Note: the PDK is modified. The flow below ran on ASAP7 with modified .lib files, in which the cells' delays, pin capacitances and power were randomly rescaled. The results are therefore not those of the original ASAP7. The other PDK files (.lef, .gds, wire RC) are unchanged.

<file path="src/rtl/reg_file_pkg.sv">
// Shared constants and byte-lane / address helpers for the reg_file storage block.
package reg_file_pkg;

    localparam int unsigned DEF_DATA_W = 8;
    localparam int unsigned DEF_DEPTH  = 8;

    // Widest entry the merge helper handles; callers extend into it and truncate back.
    localparam int unsigned MAX_DATA_W = 256;
    localparam int unsigned MAX_STRB_W = MAX_DATA_W / 8;

    function automatic logic [MAX_DATA_W-1:0] strb_merge(
        input logic [MAX_DATA_W-1:0] old_val,
        input logic [MAX_DATA_W-1:0] new_val,
        input logic [MAX_STRB_W-1:0] strb
    );
        logic [MAX_DATA_W-1:0] res;
        res = old_val;
        for (int unsigned i = 0; i < MAX_STRB_W; i++) begin
            if (strb[i]) begin
                res[8*i +: 8] = new_val[8*i +: 8];
            end
        end
        return res;
    endfunction

    function automatic logic addr_valid(
        input logic [31:0] addr,
        input int unsigned depth,
        input logic        zero_reg
    );
        return (addr < depth) && !(zero_reg && (addr == 32'd0));
    endfunction

endpackage

</file>
<file path="src/rtl/reg_file_rd_port.sv">
// One combinational read mux: range check, zero-register masking and, when
// REG_FILE_BYPASS_EN is defined, same-cycle forwarding of the merged write data.
module reg_file_rd_port
    import reg_file_pkg::*;
#(
    parameter int unsigned DATA_W   = DEF_DATA_W,
    parameter int unsigned DEPTH    = DEF_DEPTH,
    parameter int unsigned ZERO_REG = 0,
    localparam int unsigned ADDR_W  = $clog2(DEPTH)
) (
    input  logic [DATA_W-1:0] mem [DEPTH],
`ifdef REG_FILE_BYPASS_EN
    input  logic              wr_valid,
    input  logic [ADDR_W-1:0] waddr,
    input  logic [DATA_W-1:0] wr_merged,
`endif
    input  logic [ADDR_W-1:0] raddr,
    output logic [DATA_W-1:0] rdata
);

    always_comb begin
        rdata = '0;
        if ((32'(raddr) < DEPTH) && !((ZERO_REG != 0) && (raddr == '0))) begin
            rdata = mem[raddr];
        end
`ifdef REG_FILE_BYPASS_EN
        // wr_valid already excludes clr, out-of-range and the zero register
        if (wr_valid && (raddr == waddr)) begin
            rdata = wr_merged;
        end
`endif
    end

endmodule

</file>
<file path="src/rtl/reg_file.sv">
// DEPTH x DATA_W register file: one byte-strobed write port, two combinational
// read ports, sync clear, written-flag bitmap. Optional bypass: REG_FILE_BYPASS_EN.
module reg_file
    import reg_file_pkg::*;
#(
    parameter int unsigned DATA_W   = DEF_DATA_W,
    parameter int unsigned DEPTH    = DEF_DEPTH,
    parameter int unsigned ZERO_REG = 0,
    localparam int unsigned ADDR_W  = $clog2(DEPTH),
    localparam int unsigned STRB_W  = DATA_W / 8
) (
    input  logic              clk,
    input  logic              rst,
    input  logic              we,
    input  logic [ADDR_W-1:0] waddr,
    input  logic [DATA_W-1:0] wdata,
    input  logic [STRB_W-1:0] wstrb,
    input  logic              clr,
    input  logic [ADDR_W-1:0] raddr0,
    output logic [DATA_W-1:0] rdata0,
    input  logic [ADDR_W-1:0] raddr1,
    output logic [DATA_W-1:0] rdata1,
    output logic [DEPTH-1:0]  wr_flags
);

    logic [DATA_W-1:0] mem [DEPTH];
    logic              wr_valid;
    logic [DATA_W-1:0] wr_old;
    logic [DATA_W-1:0] wr_merged;

    always_comb begin
        wr_valid = we && !clr && (wstrb != '0)
                   && addr_valid(32'(waddr), DEPTH, ZERO_REG != 0);
        wr_old = '0;
        if (32'(waddr) < DEPTH) begin
            wr_old = mem[waddr];
        end
        wr_merged = DATA_W'(strb_merge(MAX_DATA_W'(wr_old), MAX_DATA_W'(wdata),
                                       MAX_STRB_W'(wstrb)));
    end

    always_ff @(posedge clk or posedge rst) begin
        if (rst) begin
            for (int unsigned i = 0; i < DEPTH; i++) begin
                mem[i] <= '0;
            end
            wr_flags <= '0;
        end else if (clr) begin
            for (int unsigned i = 0; i < DEPTH; i++) begin
                mem[i] <= '0;
            end
            wr_flags <= '0;
        end else if (wr_valid) begin
            mem[waddr]      <= wr_merged;
            wr_flags[waddr] <= 1'b1;
        end
    end

    reg_file_rd_port #(
        .DATA_W   (DATA_W),
        .DEPTH    (DEPTH),
        .ZERO_REG (ZERO_REG)
    ) u_rd0 (
        .mem       (mem),
`ifdef REG_FILE_BYPASS_EN
        .wr_valid  (wr_valid),
        .waddr     (waddr),
        .wr_merged (wr_merged),
`endif
        .raddr     (raddr0),
        .rdata     (rdata0)
    );

    reg_file_rd_port #(
        .DATA_W   (DATA_W),
        .DEPTH    (DEPTH),
        .ZERO_REG (ZERO_REG)
    ) u_rd1 (
        .mem       (mem),
`ifdef REG_FILE_BYPASS_EN
        .wr_valid  (wr_valid),
        .waddr     (waddr),
        .wr_merged (wr_merged),
`endif
        .raddr     (raddr1),
        .rdata     (rdata1)
    );

endmodule
</file>
<file path="config.mk">
export PLATFORM = asap7
export DESIGN_NAME = reg_file
export DESIGN_NICKNAME = d
export VERILOG_FILES = /design/src/rtl/reg_file_pkg.sv /design/src/rtl/reg_file_rd_port.sv /design/src/rtl/reg_file.sv
export SDC_FILE = /design/constraint.sdc
export NUM_CORES = 1
export LEC_CHECK = 0
export ABC_CLOCK_PERIOD_IN_PS = 450
export BUFFER_PORTS_ARGS = -buffer_cell BUFx2_ASAP7_75t_R
export CAP_MARGIN = 20
export CELL_PAD_IN_SITES_DETAIL_PLACEMENT = 1
export CELL_PAD_IN_SITES_GLOBAL_PLACEMENT = 1
export CORE_MARGIN = 1
export CORE_UTILIZATION = 45
export CORNER = TC
export DETAILED_ROUTE_END_ITERATION = 7
export GPL_TIMING_DRIVEN = 0
export PLACE_DENSITY_LB_ADDON = 0.1
export SLEW_MARGIN = 20
export SYNTH_ARGS = -nofsm -noshare
export SYNTH_HDL_FRONTEND = slang
export SYNTH_HIERARCHICAL = 1
export SYNTH_MINIMUM_KEEP_SIZE = 0
export SYNTH_SLANG_ARGS = --single-unit
export TC_NLDM_LIB_FILES = /design/modified/asap7sc7p5t_AO_RVT_TT_nldm_211120.lib /design/modified/asap7sc7p5t_INVBUF_RVT_TT_nldm_220122.lib /design/modified/asap7sc7p5t_OA_RVT_TT_nldm_211120.lib /design/modified/asap7sc7p5t_SIMPLE_RVT_TT_nldm_211120.lib /design/modified/asap7sc7p5t_SEQ_RVT_TT_nldm_220123.lib
</file>
<file path="constraint.sdc">
# times in ps, capacitances in fF
create_clock -name clk -period 450 [get_ports clk]
set_input_delay 67.5 -clock clk [delete_from_list [all_inputs] [get_ports clk]]
set_output_delay 67.5 -clock clk [all_outputs]
set_load 1 [all_outputs]
</file>
<file path="asap7_excerpts/config.mk">
# Excerpt of asap7/config.mk
# A value set with ?= is a default, which the design's own settings replace.
export DONT_USE_CELLS          = *x1p*_ASAP7* *xp*_ASAP7*
export DONT_USE_CELLS          += SDF* ICG*
export IO_PLACER_H             ?= M4
export IO_PLACER_V             ?= M5
export MIN_ROUTING_LAYER       ?= M2
export MIN_CLK_ROUTING_LAYER   ?= M4
export MAX_ROUTING_LAYER       ?= M7
</file>
<file path="asap7_excerpts/tech.lef">
# Excerpt of asap7/lef/asap7_tech_1x_201209.lef
LAYER M2
  TYPE ROUTING ;
  DIRECTION HORIZONTAL ;
  WIDTH 0.018 ;
  PITCH 0.045 0.036 ;
END M2
LAYER M3
  TYPE ROUTING ;
  DIRECTION VERTICAL ;
  PITCH 0.036 ;
  WIDTH 0.018 ;
END M3
LAYER M4
  TYPE ROUTING ;
  DIRECTION HORIZONTAL ;
  PITCH 0.048 ;
  WIDTH 0.024 ;
END M4
LAYER M5
  TYPE ROUTING ;
  DIRECTION VERTICAL ;
  PITCH 0.048 ;
  WIDTH 0.024 ;
END M5
LAYER M6
  TYPE ROUTING ;
  DIRECTION HORIZONTAL ;
  PITCH 0.064 ;
  WIDTH 0.032 ;
END M6
LAYER M7
  TYPE ROUTING ;
  DIRECTION VERTICAL ;
  PITCH 0.064 ;
  WIDTH 0.032 ;
  TYPE ROUTING ;
  DIRECTION VERTICAL ;
END M7
# Excerpt of asap7/lef/asap7sc7p5t_28_R_1x_220121a.lef
SITE asap7sc7p5t
  CLASS CORE ;
  SIZE 0.054 BY 0.270 ;
END asap7sc7p5t
</file>
<file path="asap7_excerpts/setRC.tcl">
# Excerpt of asap7/setRC.tcl
# Resistance in kohm and capacitance in fF, per um of wire. Final timing uses extracted values instead.
set_layer_rc -layer M2 -resistance 4.62311E-02 -capacitance 1.84542E-01
set_layer_rc -layer M3 -resistance 3.63251E-02 -capacitance 1.53955E-01
set_layer_rc -layer M4 -resistance 2.03083E-02 -capacitance 1.89434E-01
set_layer_rc -layer M5 -resistance 1.93005E-02 -capacitance 1.71593E-01
set_layer_rc -layer M6 -resistance 1.18619E-02 -capacitance 1.76146E-01
set_layer_rc -layer M7 -resistance 1.25311E-02 -capacitance 1.47030E-01
set_wire_rc -signal -resistance 3.23151E-02 -capacitance 1.73323E-01
set_wire_rc -clock -resistance 5.13971E-02 -capacitance 1.44549E-01
</file>
<file path="asap7_excerpts/modified/cells.lib">
/* modified .lib: these are not the original PDK's values */
/* Excerpt of the modified library that the flow read. It holds, for a selection of cell families,
   the type with the most total area after synthesis of run 1. It also covers part of the worst
   setup path after synthesis of run 1. Delay tables are given for some arcs of that path, cut to
   the rows and columns near its slews and loads. Where several tables fit an arc's edges, the
   slowest sets its delay; tables that set no delay on this path are left out. Further tables are
   examples, with their first few index points only. All files have the units and conditions of the
   first. Other cells, attributes and tables are omitted. */
/* /design/modified/asap7sc7p5t_AO_RVT_TT_nldm_211120.lib (modified) */
library (asap7sc7p5t_AO_RVT_TT_nldm_211120) {
  delay_model : table_lookup;
  capacitive_load_unit (1,ff);
  leakage_power_unit : "1pW";
  time_unit : "1ps";
  voltage_unit : "1V";
  nom_voltage : 0.7;
  lu_table_template (delay_template_7x7_x1) {
    variable_1 : input_net_transition;
    variable_2 : total_output_net_capacitance;
  }
  cell (AO33x2_ASAP7_75t_R) {
    area : 0.1458;
    pin (Y) {
      direction : output;
      function : "(A1 * A2 * A3) + (B1 * B2 * B3)";
      timing () {
        related_pin : "A3";
        timing_sense : positive_unate;
        timing_type : combinational;
        when : "(A1 * A2 * B1 * B2 * !B3)";
        cell_fall (delay_template_7x7_x1) {
          index_1 ("5, 10, 20, 40");
          index_2 ("1.44, 2.88");
          values ( \
            "63.2714, 69.7087", \
            "65.4836, 71.9139", \
            "69.5817, 76.0202", \
            "77.4542, 83.8781" \
          );
        }
      }
    }
    pin (A1) {
      direction : input;
      capacitance : 0.571517;
    }
    pin (A2) {
      direction : input;
      capacitance : 0.497601;
    }
    pin (A3) {
      direction : input;
      capacitance : 0.536111;
    }
    pin (B1) {
      direction : input;
      capacitance : 0.609517;
    }
    pin (B2) {
      direction : input;
      capacitance : 0.54275;
    }
    pin (B3) {
      direction : input;
      capacitance : 0.567279;
    }
  }
  cell (AOI211x1_ASAP7_75t_R) {
    area : 0.17496;
    leakage_power () {
      value : 160.865;
    }
    pin (Y) {
      direction : output;
      function : "(!A1 * !B * !C) + (!A2 * !B * !C)";
      timing () {
        related_pin : "C";
        timing_sense : negative_unate;
        timing_type : combinational;
        when : "(!A1 * A2 * !B)";
        cell_rise (delay_template_7x7_x1) {
          index_1 ("20, 40");
          index_2 ("0.72, 1.44");
          values ( \
            "24.7551, 31.2836", \
            "31.0917, 39.5443" \
          );
        }
      }
    }
    pin (A1) {
      direction : input;
      capacitance : 0.952768;
    }
    pin (A2) {
      direction : input;
      capacitance : 1.04987;
    }
    pin (B) {
      direction : input;
      capacitance : 1.02158;
    }
    pin (C) {
      direction : input;
      capacitance : 1.11846;
    }
  }
}
/* /design/modified/asap7sc7p5t_INVBUF_RVT_TT_nldm_220122.lib (modified) */
library (asap7sc7p5t_INVBUF_RVT_TT_nldm_211120) {
  lu_table_template (delay_template_7x7_x1) {
    variable_1 : input_net_transition;
    variable_2 : total_output_net_capacitance;
  }
  cell (BUFx3_ASAP7_75t_R) {
    area : 0.08748;
    leakage_power () {
      value : 419.504;
    }
    pin (Y) {
      direction : output;
      function : "A";
      timing () {
        related_pin : "A";
        timing_sense : positive_unate;
        timing_type : combinational;
        cell_rise (delay_template_7x7_x1) {
          index_1 ("5, 10, 20");
          index_2 ("1.44, 2.88, 5.76");
          values ( \
            "12.8822, 14.9041, 18.45", \
            "14.3707, 16.3826, 19.9263", \
            "17.1354, 19.1273, 22.6472" \
          );
        }
      }
    }
    pin (A) {
      direction : input;
      capacitance : 0.648478;
    }
  }
  cell (INVx1_ASAP7_75t_R) {
    area : 0.04374;
    leakage_power () {
      value : 95.667;
    }
    pin (Y) {
      direction : output;
      function : "!A";
      timing () {
        related_pin : "A";
        timing_sense : negative_unate;
        timing_type : combinational;
        cell_rise (delay_template_7x7_x1) {
          index_1 ("10, 20, 40, 80");
          index_2 ("2.88, 5.76");
          values ( \
            "24.0649, 39.9458", \
            "29.4188, 45.1159", \
            "39.2482, 55.547", \
            "53.8496, 75.5042" \
          );
        }
      }
    }
    pin (A) {
      direction : input;
      capacitance : 0.570334;
    }
  }
}
/* /design/modified/asap7sc7p5t_OA_RVT_TT_nldm_211120.lib (modified) */
library (asap7sc7p5t_OA_RVT_TT_nldm_211120) {
  lu_table_template (delay_template_7x7_x1) {
    variable_1 : input_net_transition;
    variable_2 : total_output_net_capacitance;
  }
  power_lut_template (power_template_7x7_x1) {
    variable_1 : input_transition_time;
    variable_2 : total_output_net_capacitance;
  }
  cell (OAI22x1_ASAP7_75t_R) {
    area : 0.1458;
    leakage_power () {
      value : 244.562;
    }
    pin (Y) {
      direction : output;
      function : "(!A1 * !A2) + (!B1 * !B2)";
      timing () {
        related_pin : "A1";
        timing_sense : negative_unate;
        timing_type : combinational;
        cell_rise (delay_template_7x7_x1) {
          index_1 ("5, 10");
          index_2 ("0.72, 1.44");
          values ( \
            "13.2148, 16.9979", \
            "14.8091, 18.6034" \
          );
        }
      }
      internal_power () {
        related_pin : "B2";
        when : "(!A1 * A2 * !B1)";
        rise_power (power_template_7x7_x1) {
          index_1 ("5, 10, 20");
          index_2 ("0.72, 1.44");
          values ( \
            "0.31779, 0.318484", \
            "0.31276, 0.312881", \
            "0.308522, 0.310197" \
          );
        }
      }
    }
    pin (A1) {
      direction : input;
      capacitance : 1.34854;
    }
    pin (A2) {
      direction : input;
      capacitance : 1.52233;
    }
    pin (B1) {
      direction : input;
      capacitance : 1.23322;
    }
    pin (B2) {
      direction : input;
      capacitance : 1.41346;
    }
  }
}
/* /design/modified/asap7sc7p5t_SIMPLE_RVT_TT_nldm_211120.lib (modified) */
library (asap7sc7p5t_SIMPLE_RVT_TT_nldm_211120) {
  lu_table_template (delay_template_7x7_x1) {
    variable_1 : input_net_transition;
    variable_2 : total_output_net_capacitance;
  }
  power_lut_template (power_template_7x7_x1) {
    variable_1 : input_transition_time;
    variable_2 : total_output_net_capacitance;
  }
  cell (AND2x2_ASAP7_75t_R) {
    area : 0.08748;
    leakage_power () {
      value : 390.941;
    }
    pin (Y) {
      direction : output;
      function : "(A * B)";
      timing () {
        related_pin : "A";
        timing_sense : positive_unate;
        timing_type : combinational;
        cell_rise (delay_template_7x7_x1) {
          index_1 ("5, 10");
          index_2 ("1.44, 2.88");
          values ( \
            "21.3875, 25.3314", \
            "22.7207, 26.6527" \
          );
        }
      }
    }
    pin (A) {
      direction : input;
      capacitance : 0.618657;
    }
    pin (B) {
      direction : input;
      capacitance : 0.673692;
    }
  }
  cell (NAND2x1_ASAP7_75t_R) {
    area : 0.08748;
    leakage_power () {
      value : 174.26;
    }
    pin (Y) {
      direction : output;
      function : "(!A) + (!B)";
      internal_power () {
        related_pin : "B";
        rise_power (power_template_7x7_x1) {
          index_1 ("5, 10, 20");
          index_2 ("0.72, 1.44, 2.88");
          values ( \
            "0.182261, 0.189512, 0.195384", \
            "0.175091, 0.180771, 0.187342", \
            "0.167998, 0.17232, 0.178867" \
          );
        }
      }
    }
    pin (A) {
      direction : input;
      capacitance : 1.29714;
    }
    pin (B) {
      direction : input;
      capacitance : 1.29733;
    }
  }
  cell (NAND2x2_ASAP7_75t_R) {
    area : 0.1458;
    pin (Y) {
      direction : output;
      function : "(!A) + (!B)";
      timing () {
        related_pin : "B";
        timing_sense : negative_unate;
        timing_type : combinational;
        cell_fall (delay_template_7x7_x1) {
          index_1 ("20, 40, 80, 160");
          index_2 ("1.44, 2.88, 5.76");
          values ( \
            "10.6777, 13.6728, 18.4176", \
            "13.4331, 17.5783, 24.0381", \
            "16.6731, 22.2101, 31.0347", \
            "20.0962, 27.6931, 39.8666" \
          );
        }
      }
    }
    pin (A) {
      direction : input;
      capacitance : 2.51789;
    }
    pin (B) {
      direction : input;
      capacitance : 2.67177;
    }
  }
  cell (NOR2x1_ASAP7_75t_R) {
    area : 0.08748;
    leakage_power () {
      value : 122.274;
    }
    pin (Y) {
      direction : output;
      function : "(!A * !B)";
      timing () {
        related_pin : "A";
        timing_sense : negative_unate;
        timing_type : combinational;
        cell_rise (delay_template_7x7_x1) {
          index_1 ("5, 10");
          index_2 ("0.72, 1.44, 2.88");
          values ( \
            "9.4011, 12.243, 17.8417", \
            "10.9242, 13.7885, 19.4163" \
          );
        }
      }
    }
    pin (A) {
      direction : input;
      capacitance : 0.901224;
    }
    pin (B) {
      direction : input;
      capacitance : 0.915462;
    }
  }
  cell (OR5x1_ASAP7_75t_R) {
    area : 0.11664;
    leakage_power () {
      value : 165.168;
    }
    pin (Y) {
      direction : output;
      function : "(A) + (B) + (C) + (D) + (E)";
      timing () {
        related_pin : "A";
        timing_sense : positive_unate;
        timing_type : combinational;
        cell_rise (delay_template_7x7_x1) {
          index_1 ("5, 10, 20");
          index_2 ("0.72, 1.44");
          values ( \
            "20.015, 23.9314", \
            "22.1102, 25.9956", \
            "26.1148, 29.9712" \
          );
        }
      }
    }
    pin (A) {
      direction : input;
      capacitance : 0.661326;
    }
    pin (B) {
      direction : input;
      capacitance : 0.601174;
    }
    pin (C) {
      direction : input;
      capacitance : 0.599048;
    }
    pin (D) {
      direction : input;
      capacitance : 0.599854;
    }
    pin (E) {
      direction : input;
      capacitance : 0.647608;
    }
  }
  cell (TIEHIx1_ASAP7_75t_R) {
    area : 0.04374;
    leakage_power () {
      value : 2.58666;
    }
    pin (H) {
      direction : output;
      function : "1";
    }
  }
}
/* /design/modified/asap7sc7p5t_SEQ_RVT_TT_nldm_220123.lib (modified) */
library (asap7sc7p5t_SEQ_RVT_TT_nldm_220123) {
  lu_table_template (delay_template_7x7) {
    variable_1 : input_net_transition;
    variable_2 : total_output_net_capacitance;
  }
  power_lut_template (passive_power_template_7x1) {
    variable_1 : input_transition_time;
  }
  cell (DFFASRHQNx1_ASAP7_75t_R) {
    area : 0.37908;
    leakage_power () {
      value : 767.556;
    }
    pin (QN) {
      direction : output;
      function : "IQN";
      timing () {
        related_pin : "CLK";
        timing_sense : non_unate;
        timing_type : rising_edge;
        cell_fall (delay_template_7x7) {
          index_1 ("5, 10, 20");
          index_2 ("1.44, 2.88");
          values ( \
            "68.0156, 78.6428", \
            "70.0337, 80.6661", \
            "73.9638, 84.5983" \
          );
        }
      }
    }
    pin (CLK) {
      direction : input;
      capacitance : 0.546221;
      internal_power () {
        when : "(!D * !RESETN * !SETN * !QN)";
        rise_power (passive_power_template_7x1) {
          index_1 ("5, 10");
          values ( \
            "0.285705, 0.282596" \
          );
        }
      }
    }
    pin (D) {
      direction : input;
      capacitance : 0.662781;
    }
    pin (RESETN) {
      direction : input;
      capacitance : 0.872952;
    }
    pin (SETN) {
      direction : input;
      capacitance : 1.27375;
    }
    ff (IQN,IQNN) {
      clear : "!SETN";
      clocked_on : "CLK";
      next_state : "!D";
      preset : "!RESETN";
    }
  }
}
</file>
Results with the modified .lib:
=== After elaboration in Yosys (flattened, before gate mapping) ===
Index checks and enable logic that the tools add are counted.

* Reductions and logical operators: 6
* Order comparisons: 6
* Muxes and demuxes: 19
* Bitwise operators: 4

{| class="wikitable"
|+ Operators with widths
! cell !! number
|-
| 2-to-1 mux 64 bit || 2
|-
| 2-to-1 mux 8 bit || 10
|-
| binary-select mux 8 bit (select 3 bit) || 3
|-
| bitwise mux 64 bit || 1
|-
| demux 8 bit (select 3 bit) || 1
|-
| greater-or-equal comparator 4 bit (second input constant) || 3
|-
| inverter 3 -> 4 bit || 3
|-
| bitwise OR 8 bit || 1
|-
| logical AND 1 bit || 4
|-
| less-than comparator 3 x 4 -> 1 bit (second input constant) || 1
|-
| less-than comparator 4 x 1 -> 1 bit (second input constant) || 1
|-
| demux 1 bit (select 3 bit) || 1
|-
| greater-or-equal comparator 3 x 1 -> 1 bit (second input constant) || 1
|-
| nonzero test 2 bit || 1
|-
| zero test 1 bit || 1
|-
| 2-to-1 mux 1 bit || 1
|}

* Word-level logic and storage cells: 44
* Input bits: 22
* Bits in registers: 72
* Output and inout port bits: 24

=== Longest topological paths before layout ===
Gate-level depths: netlist of run 1.

* Word-level depth: 8
* Gate-level depth with buffers: 6
* Gate-level depth less buffers: 4

=== Modules after synthesis ===
Netlist of run 1, hierarchy kept.

{| class="wikitable"
|+ Modules (own cells, without submodules)
! module !! cells an instance !! instances !! seq. area each (sq um) !! area an instance (sq um)
|-
| reg_file || 292 || 1 || 27.294 || 47.079
|-
| reg_file_rd_port || 101 || 2 || 0.000 || 10.731
|}

=== Least setup slack after synthesis of run 1 ===
No wires, ideal clock.

* Kind: reg2out
* From: register mem[8] (netlist name)
* To: output rdata0[0]
* Arrival time: 228.4 ps
* Cell stages (with the launch flop): 5
* Setup slack: 154.1 ps
* Path buffers: 0
* Data required time: 382.5 ps
* Path through: DFFASRHQNx1 INVx1 NAND2x2 AO33x2 AOI211x1

* Word-level cells in the longest chain between the ends: 3

{| class="wikitable"
|+ Ends and longest elaborated chain
! element !! line !! source
|-
| start, declared || reg_file.sv:26 || <nowiki>logic [DATA_W-1:0] mem [DEPTH];</nowiki>
|-
| start signal, assigned by index || reg_file.sv:54 || <nowiki>mem[waddr] <= wr_merged;</nowiki>
|-
| binary-select mux 8 bit (select 3 bit) || reg_file_rd_port.sv:24 || <nowiki>rdata = mem[raddr];</nowiki>
|-
| 2-to-1 mux 8 bit (not written as such) (2 in a row) || reg_file_rd_port.sv:24 ||
|-
| end, declared || reg_file.sv:20 || <nowiki>output logic [DATA_W-1:0] rdata0,</nowiki>
|}

No other way between the ends. The select of a mux whose other input is x is not followed.

=== Worst setup path in the final report of run 1 ===
* From: register mem[9] (netlist name)
* To: output rdata0[1]

Same word-level chain as after synthesis.

=== Cells and area after synthesis of run 1, for the excerpt's cell types ===
{| class="wikitable"
|+ Cells by type
! library cell !! number !! area (sq um)
|-
| DFFASRHQNx1 || 72 || 27.294
|-
| OAI22x1 || 57 || 8.311
|-
| NAND2x1 || 75 || 6.561
|-
| INVx1 || 102 || 4.461
|-
| AOI211x1 || 16 || 2.799
|-
| AND2x2 || 31 || 2.712
|-
| AO33x2 || 16 || 2.333
|-
| NAND2x2 || 10 || 1.458
|-
| BUFx3 || 13 || 1.137
|-
| OR5x1 || 7 || 0.816
|-
| NOR2x1 || 7 || 0.612
|-
| TIEHIx1 || 1 || 0.044
|-
| other types (15) || 87 || 10.002
|-
| total || 494 || 68.541
|}

=== Slew, load and delay along the worst setup path after synthesis of run 1 ===
No wires, ideal clock.

* Kind: reg2out
* Launch clock arrival: 0.0 ps

{| class="wikitable"
|+ Arcs
! library cell !! timing arc !! edges !! slew at the input (ps) !! load capacitance (fF) !! cell delay (ps)
|-
| DFFASRHQNx1 || CLK -> QN || rise -> fall || 0.0 || 1.92 || 69.5
|-
| INVx1 || A -> Y || fall -> rise || 36.5 || 5.34 || 51.4
|-
| NAND2x2 || B -> Y || rise -> fall || 72.8 || 0.53 || 12.8
|-
| AO33x2 || A3 -> Y || fall -> fall || 16.9 || 1.12 || 66.9
|-
| AOI211x1 || C -> Y || fall -> rise || 21.8 || 1.00 || 27.9
|}

* Arrival time: 228.4 ps
* Data required time: 382.5 ps
* Setup slack: 154.1 ps

Results with the modified .lib:
==> results of run 1 <==
## per-stage QoR
stage / cells / util (%) / setup TNS, ps / hold WS, ps / total power, mW
global route: 715 / 53.2 / 0 / 20.0 / 0.336
global placement: 697 / 51.7 / -1249 / 71.3 / 0.207
CTS: 715 / 53.2 / 0 / 19.5 / 0.326
floorplan: 565 / - / 0 / 68.7 / 0.190
finish: 715 / 53.2 / 0 / 19.9 / 0.325
detailed placement: 699 / 52.2 / 0 / 71.7 / 0.210
## sequential cells by signal (all words and copies together) (netlist names)
| name | count |
|---|---|
| wr_flags | 8 |
| mem | 64 |
## cells in the final DEF, fill, tap and decap left out
master,Yosys,routed
BUFx6f,4,4
DFFASRHQNx1,72,72
BUFx12f,4,4
INVx1,102,101
NOR2x1,7,7
AND4x2,1,1
AOI211x1,16,16
INVx11,2,2
TIEHIx1,1,72
INVx5,0,1
NAND2x2,10,10
BUFx16f,0,2
OR5x1,7,7
NAND2x1,75,75
INVx6,0,2
INVx3,1,2
OR2x2,1,1
OA211x2,16,16
AND2x2,31,31
AOI21x1,16,16
OAI22x1,57,57
AO32x1,5,5
AND3x1,1,1
OR3x1,1,1
OAI21x1,10,10
INVx4,0,4
BUFx2,13,55
BUFx3,13,13
AO33x2,16,16
OR4x1,4,4
AO21x1,8,8
BUFx4,0,9
## where the power goes
group	switching (mW)	internal, mW
registers	0.00309	0.118
clock network	0.0851	0.0340
logic	0.0610	0.0242
## metal layers
layer  vias up  wire (um)  part of all wire [%]
M1        1849          -                     -
M6           0          0                     0
M4          30        118                   6.7
M7           -          0                     0
M5           0         35                   2.0
M3         243        915                    52
M2        2982        691                    39
## kinds of logic after synthesis
| group | after synthesis | synth area share, % |
|---|---|---|
| AO/OA/AOI/OAI | 144 | 28.6 |
| buffers and inverters | 139 | 12.6 |
| AND/OR/NAND/NOR | 138 | 18.9 |
| flip-flops | 72 | 39.8 |
| other | 1 | 0.0638 |
## area by class of cell
class | instances | area [sq um] | area share, %
Inverter | 105 | 4.96 | 6.23
Clock buffer | 9 | 0.919 | 1.15
Tie cell | 72 | 3.15 | 3.96
Multi-Input combinational cell | 282 | 32.6 | 40.9
Tap cell | 90 | 2.62 | 3.30
Sequential cell | 72 | 27.3 | 34.3
Clock inverter | 7 | 0.671 | 0.842
Buffer | 34 | 3.72 | 4.67
Timing Repair Buffer | 44 | 3.70 | 4.65
## how the worst max path moves through the flow
stage	start	to	slack, ps	cells after the start
2_1_floorplan	rst	mem[0]	70	1
3_3_place_gp	rst	mem[44]	-21	2
3_5_place_dp	mem[10]	rdata0[2]	113	5
4_1_cts	mem[10]	rdata0[2]	48	5
5_1_grt	mem[9]	rdata0[1]	40	5
6_report	mem[9]	rdata0[1]	51	5
## worst register-to-register path: cells and delay by family (launching register included)
kind,cells,stage delay (ps)
AOI/OAI and AO/OA,1,43
buffers and inverters,1,22
DFF,1,67
==> impl_metrics.csv, run 1 <==
group,metric,value,unit
setup_path,reg2reg_depth,2,
detailed_routing,firstDrtPassIters,5,
setup_path,r2r-start,"wr_flags[1]",
global_routing,grt_pass1_vias,4835,
logic_synthesis,synthFlopType,"DFFASRHQNx1",
setup_path,crit_chain,"INVx1, NAND2x2, AO33x2, AOI211x1, BUFx2",
global_routing,track_usage,10.6,%
setup_path,start_kind,"flip-flop",
finish,nFillCells,1059,
cts,cts_hold_buf,0,
worst_hold_path,hp-class,"input pin to asynchronous set/reset pin",
logic_synthesis,yosysMostFrequentCell,"INVx1",
global_routing,grt_pass1_wl,2690,um
finish,drive_above_1_share,27.7,%
detailed_routing,ant_nets,0,
logic_synthesis,synthTopCellsByArea,"DFFASRHQNx1 (40%), OAI22x1 (12%), NAND2x1 (9.6%)",
run,drv_cap,0,
place,post-place-ws,113,ps
timing,fmax,2.51,GHz
logic_synthesis,synthTopCellsByCount,"INVx1 (102), NAND2x1 (75), DFFASRHQNx1 (72), OAI22x1 (57), AND2x2 (31)",
place,gp_congestion,0.586,
detailed_routing,drtIter0Drc,109,
timing,finalHoldViolations,0,
finish,fin_area,79.6,sq um
setup_path,rrSetupSlack,299,ps
global_routing,grtUsagem2,24.4,%
detailed_routing,drc,0,
timing,period_share,88.6,%
logic_synthesis,synthCells,494,
logic_synthesis,ys_types,27,
cts,insertion_delay,55,ps
timing,finalMaxSlewViolations,0,
setup_path,path_delay_family,"compound AO/OA/AOI/OAI gates",
floorplanning,die_y,14.3,um
logic_synthesis,syn_area_per_cell,0.139,sq um
global_routing,overflow,0,
status,status,"complete, no violations",
cts,cts_setup_buffers,0,
floorplanning,ios,46,
setup_path,critPathMaxFanout,2,
detailed_routing,finalWirelength,1760,um
logic_synthesis,yosysTopAreaCell,"DFFASRHQNx1",
logic_synthesis,ys_seq_area_share,39.8,%
floorplanning,dieArea,206,sq um
floorplanning,start_util,45.8,%
pwr,ir_worst_vdd,1.23,mV
cts,max-clock-path-buffers,2,
logic_synthesis,async_flop_share,100,%
global_routing,grt_max_degree,29,
pwr,leakagePower,113,nW
detailed_routing,routedWlPerCell,2.46,um
logic_synthesis,ys_ff_latch,72,
timing,rsz0062_at_grt,"false",
setup_path,critPathArrivalTime,331,ps
cts,root_buffer,"BUFx4",
place,hpwl,1340,um
floorplanning,die_w,14.3,um
cts,cts_made_buffers,9,
place,place_area,78.0,sq um
pwr,p_per_area,4080,mW/mm^2
finish,final_nets,642,
cts,clkTransAtPathRegs,23,ps
logic_synthesis,yosysWarnings,34,
setup_path,path_class,"flip-flop to primary output",
global_routing,busiest_layer,"M2",
setup_path,crit_slowest_cell,"DFFASRHQNx1",
timing,tightest_slew,98.1,ps
cts,cts.htree.levels,3,
cts,cts.sinks,72,
setup_path,crit_buf_inv,2,
setup_path,crit_required,383,ps
global_routing,grtUsagem3,22.4,%
timing,setup_violations,0,
finish,syn_to_final_growth,16.1,%
logic_synthesis,synth_top_area_share,39.8,%
floorplanning,core-area,150,sq um
logic_synthesis,syn_area,68.5,sq um
timing,setup_slack,51.2,ps
place,port_buffers,42,
detailed_routing,vias,5104,
detailed_routing,via_per_inst,7.14,
global_routing,use_m4,2.13,%
timing,fin_crit,399,ps
floorplanning,rows,45,
setup_path,timing.rr.end,"wr_flags[1]",
cts,cts_resized,0,
setup_path,critPathMaxStageDelay,81,ps
timing,slew_headroom,69.3,%
setup_path,worst_setup_path_end_kind,"primary output",
cts,tritoncts,"done",
timing,fin_skew,0,ps
finish,diodes,0,
Note: power is estimated with default switching activity, not from simulation.
==> run 2, diff against run 1 <==
--- a/config.mk
+++ b/config.mk
@@ -15,7 +15,7 @@
 export CORNER = TC
 export DETAILED_ROUTE_END_ITERATION = 7
 export GPL_TIMING_DRIVEN = 0
-export PLACE_DENSITY_LB_ADDON = 0.1
+export PLACE_DENSITY = 0.85
 export SLEW_MARGIN = 20
 export SYNTH_ARGS = -nofsm -noshare
 export SYNTH_HDL_FRONTEND = slang
Results with the modified .lib:
==> run 2 against run 1 <==
  * Sequential share of layout area barely moved
  * Largest cell class unchanged
  * Global-route usage fell by 0.15 points
  * Final cell count did not move
  * Non-clock buffer count did not move
  * Register-to-register slack got worse by 5 ps
  * Hold slack worse by 9.2 ps
==> impl_metrics.csv, run 2 (same netlist as run 1, synthesis figures left out) <==
group,metric,value,unit
status,status,"complete, no violations",
pwr,ir_worst_vdd,1.15,mV
floorplanning,dieArea,206,sq um
setup_path,critPathMaxFanout,2,
place,hpwl,1330,um
place,port_buffers,42,
cts,root_buffer,"BUFx4",
floorplanning,rows,45,
detailed_routing,vias,5050,
finish,top_register,"mem",
worst_hold_path,hp-class,"input pin to asynchronous set/reset pin",
cts,insertion_delay,54,ps
pwr,power,317,uW
detailed_routing,wl_m4,166,um
setup_path,worst_setup_path_end_kind,"primary output",
cts,tritoncts,"done",
setup_path,start_kind,"flip-flop",
floorplanning,start_util,45.8,%
detailed_routing,firstDrtPassIters,4,
detailed_routing,via_per_inst,7.06,
cts,clkTransAtPathRegs,22,ps
global_routing,overflow,0,
global_routing,grt_max_degree,33,
timing,fmax,2.52,GHz
setup_path,r2r-start,"wr_flags[3]",
timing,finalHoldViolations,0,
pwr,p_per_area,3980,mW/mm^2
finish,syn_to_final_growth,16.0,%
cts,cts.htree.levels,3,
floorplanning,ios,46,
timing,slew_headroom,66.9,%
finish,utilization,53.2,%
timing,period_share,88.1,%
detailed_routing,drc,0,
detailed_routing,top_signal_layer_used,"M5",
cts,max-clock-path-buffers,2,
timing,finalMaxSlewViolations,0,
global_routing,track_usage,10.4,%
pwr,leakagePower,113,nW
cts,cts_hold_buf,0,
finish,largest_reg_flops,64,
timing,setup_violations,0,
setup_path,timing.rr.end,"wr_flags[3]",
detailed_routing,routedWlPerCell,2.42,um
global_routing,grt_pass1_wl,2670,um
finish,final_nets,642,
finish,diodes,0,
timing,tightest_slew,106,ps
setup_path,path_class,"flip-flop to primary output",
global_routing,grt_pass1_vias,4954,
finish,drive_above_1_share,27.7,%
timing,fin_skew,0,ps
setup_path,rrSetupSlack,295,ps
timing,fin_crit,397,ps
finish,layout_commonest_cell,"INVx1",
cts,cts_resized,0,
setup_path,critPathArrivalTime,329,ps
detailed_routing,ant_nets,0,
run,drv_cap,0,
cts,cts_setup_buffers,0,
floorplanning,die_w,14.3,um
detailed_routing,finalWirelength,1730,um
place,gp_congestion,0.602,
detailed_routing,m2_length,601,um
floorplanning,core-area,150,sq um
cts,cts.sinks,72,
finish,reg_top3,"mem (64), wr_flags (8)",
cts,cts_made_buffers,9,
timing,rsz0062_at_grt,"false",
finish,final_cell_mix,"INVx1 (101), NAND2x1 (75), DFFASRHQNx1 (72), TIEHIx1 (72), OAI22x1 (57)",
setup_path,reg2reg_depth,2,
floorplanning,die_y,14.3,um
detailed_routing,drtIter0Drc,90,
setup_path,crit_required,383,ps
detailed_routing,dr_wl_m3,905,um
## run 2: cell count changes in the layout (fill, tap and decap cells not counted), sizes merged
cell	change
INV	-1
BUF	+1
## run 2: cell type report
class / count / area, sq um
Sequential cell: 72 / 27.3
Buffer: 34 / 3.72
Timing Repair Buffer: 44 / 3.70
Inverter: 105 / 4.96
Tap cell: 90 / 2.62
Clock inverter: 6 / 0.510
Fill cell: 1048 / 70.1
Tie cell: 72 / 3.15
Multi-Input combinational cell: 282 / 32.6
Clock buffer: 10 / 0.991
## run 2: layer usage
layer,vias up,GRT usage (%)
M1,1849,-
M2,2824,22.1
M3,323,22.2
M4,54,2.87
M5,0,3.51
M6,0,0
M7,-,0
## run 2: stage by stage
stage / hold WS (ps) / cells / setup slack (ps) / TNS (ps) / cell area (sq um)
after floorplan: 68.7 / 565 / 70.1 / 0 / 71.6
after global placement: 70.7 / 697 / -14.6 / -672 / 77.3
after detailed placement: 71.9 / 699 / 113 / 0 / 78.0
after CTS: 10.0 / 715 / 51.8 / 0 / 79.5
after global routing: 7.17 / 715 / 41.6 / 0 / 79.5
final: 10.7 / 715 / 53.5 / 0 / 79.5
## run 2: critical path, cell delays in order (launching register included)
cell and delay [ps]:
DFFASRHQNx1 80, INVx1 56, NAND2x2 14, AO33x2 73
AOI211x1 27, BUFx2 23
## run 2: worst max path at each step
stage	startpoint	endpoint	slack (ps)	cells after the start
after floorplan	rst	mem[0]	70	1
after global placement	rst	mem[56]	-15	2
after detailed placement	raddr1[1]	rdata1[5]	113	6
after CTS	mem[10]	rdata1[2]	52	5
after global routing	mem[10]	rdata1[2]	42	5
final	mem[9]	rdata1[1]	53	5
## run 2: power breakdown
group / leakage, nW / switching, mW / internal [mW]
clock: 3.44 / 0.0774 / 0.0333
combinational: 82.2 / 0.0609 / 0.0242
sequential: 27.2 / 0.00305 / 0.118
==> run 3, diff against run 2 <==
--- a/config.mk
+++ b/config.mk
@@ -15,6 +15,7 @@
 export CORNER = TC
 export DETAILED_ROUTE_END_ITERATION = 7
 export GPL_TIMING_DRIVEN = 0
+export MAX_ROUTING_LAYER = M5
 export PLACE_DENSITY = 0.85
 export SLEW_MARGIN = 20
 export SYNTH_ARGS = -nofsm -noshare
Results with the modified .lib:
==> run 3 against run 2 <==
  * Non-clock buffer count unchanged
  * First-iteration DRC count up 34%
  * Largest cell class unchanged
  * Highest routed layer unchanged
  * Final cell count unchanged
  * Sequential power about the same
  * Design area unchanged
  * Critical endpoint is now rdata0[1]
  * Die area unchanged
==> impl_metrics.csv, run 3 (same netlist as run 1, synthesis figures left out) <==
group,metric,value,unit
status,status,"complete, no violations",
detailed_routing,drc,0,
pwr,ir_worst_vdd,1.15,mV
floorplanning,core-area,150,sq um
global_routing,grt_pass1_wl,2670,um
cts,cts_hold_buf,0,
place,gp_congestion,0.676,
finish,final_nets,642,
cts,cts_setup_buffers,0,
floorplanning,die_y,14.3,um
timing,finalMaxSlewViolations,0,
place,port_buffers,42,
global_routing,grt_pass1_vias,4922,
detailed_routing,via_per_inst,7.08,
timing,setup_violations,0,
floorplanning,dieArea,206,sq um
cts,insertion_delay,54,ps
finish,final-seq-area,27.3,sq um
timing,fmax,2.53,GHz
floorplanning,start_util,45.8,%
finish,largest_reg_flops,64,
finish,diodes,0,
cts,cts.htree.levels,3,
setup_path,crit_required,383,ps
detailed_routing,wl_m4,163,um
setup_path,crit_start,"mem[9]",
pwr,power,317,uW
setup_path,worst_setup_path_end_kind,"primary output",
setup_path,critPathMaxFanout,2,
timing,tightest_slew,105,ps
setup_path,rrSetupSlack,295,ps
cts,cts_made_buffers,9,
timing,rsz0062_at_grt,"false",
cts,tritoncts,"done",
setup_path,critPathArrivalTime,328,ps
global_routing,track_usage,13.6,%
timing,period_share,87.9,%
pwr,leakagePower,113,nW
global_routing,overflow,0,
detailed_routing,vias,5063,
finish,syn_to_final_growth,16.0,%
floorplanning,ios,46,
cts,clkTransAtPathRegs,22,ps
cts,root_buffer,"BUFx4",
finish,drive_above_1_share,27.7,%
detailed_routing,dr_wl_m3,914,um
timing,final.setup.tns,0,ps
pwr,p_per_area,3990,mW/mm^2
detailed_routing,finalWirelength,1740,um
timing,fin_crit,396,ps
setup_path,path_class,"flip-flop to primary output",
timing,finalHoldViolations,0,
place,hpwl,1330,um
finish,reg_top3,"mem (64), wr_flags (8)",
worst_hold_path,hp-class,"input pin to asynchronous set/reset pin",
timing,slew_headroom,67.2,%
finish,final_cell_mix,"INVx1 (101), NAND2x1 (75), DFFASRHQNx1 (72), TIEHIx1 (72), OAI22x1 (57)",
setup_path,start_kind,"flip-flop",
finish,layout_commonest_cell,"INVx1",
detailed_routing,m2_length,608,um
global_routing,grt_max_degree,33,
setup_path,reg2reg_depth,2,
cts,cts_resized,0,
floorplanning,die_w,14.3,um
finish,multi_input_area,32.6,sq um
detailed_routing,ant_nets,0,
setup_path,timing.rr.end,"wr_flags[3]",
detailed_routing,drtIter0Drc,121,
detailed_routing,routedWlPerCell,2.43,um
finish,nFillCells,1048,
setup_path,r2r-start,"wr_flags[3]",
cts,cts.sinks,72,
finish,top_register,"mem",
timing,fin_skew,0,ps
run,drv_cap,0,
cts,max-clock-path-buffers,2,
floorplanning,rows,45,
detailed_routing,firstDrtPassIters,4,
## run 3: cell type report
class / instances / area share (%)
clock inverters: 6 / 0.642
repair buffers: 44 / 4.66
multi-input cells: 282 / 41.0
well taps: 90 / 3.30
clock buffers: 10 / 1.25
tie cells: 72 / 3.96
flip-flops and latches: 72 / 34.3
plain buffers: 34 / 4.68
inverters: 105 / 6.23
## run 3: worst max path at each step
stage	endpoint	slack (ps)	cells past startpoint
5_1_grt	rdata1[2]	42	5
2_1_floorplan	mem[0]	70	1
3_3_place_gp	mem[56]	-15	2
3_5_place_dp	rdata1[5]	113	6
6_report	rdata0[1]	54	5
4_1_cts	rdata1[2]	52	5
## run 3: routing by layer
| layer | GRT usage (%) | vias to the layer above | part of all wire (%) |
|---|---|---|---|
| M7 | - | - | 0 |
| M6 | - | 0 | 0 |
| M5 | 3.11 | 0 | 2.9 |
| M4 | 2.61 | 49 | 9.4 |
| M3 | 22.5 | 313 | 53 |
| M2 | 22.3 | 2852 | 35 |
| M1 | - | 1849 | - |
## run 3: worst max-delay path, cell delays in order, from the launching register on
cell and delay (ps):
DFFASRHQNx1 80, INVx1 56, NAND2x2 14, AO33x2 72, AOI211x1 27, BUFx2 23
## run 3: stage by stage
stage                     setup WS, ps  instance area [sq um]  instances  utilization (%)  hold slack (ps)
after floorplan                   70.1                   71.6        565                -             68.7
after global placement           -14.6                   77.3        697             51.7             70.7
after detailed placement           113                   78.0        699             52.2             71.9
after CTS                         51.7                   79.5        715             53.2             10.0
after global routing              41.6                   79.5        715             53.2             7.25
final                             54.4                   79.5        715             53.2             10.0
## run 3: report_power, final
group	internal [mW]	switching [mW]	leakage [nW]	total (mW)
sequential	0.118	0.00304	27.2	0.121
combinational	0.0242	0.0608	82.2	0.0851
clock	0.0333	0.0778	3.44	0.111
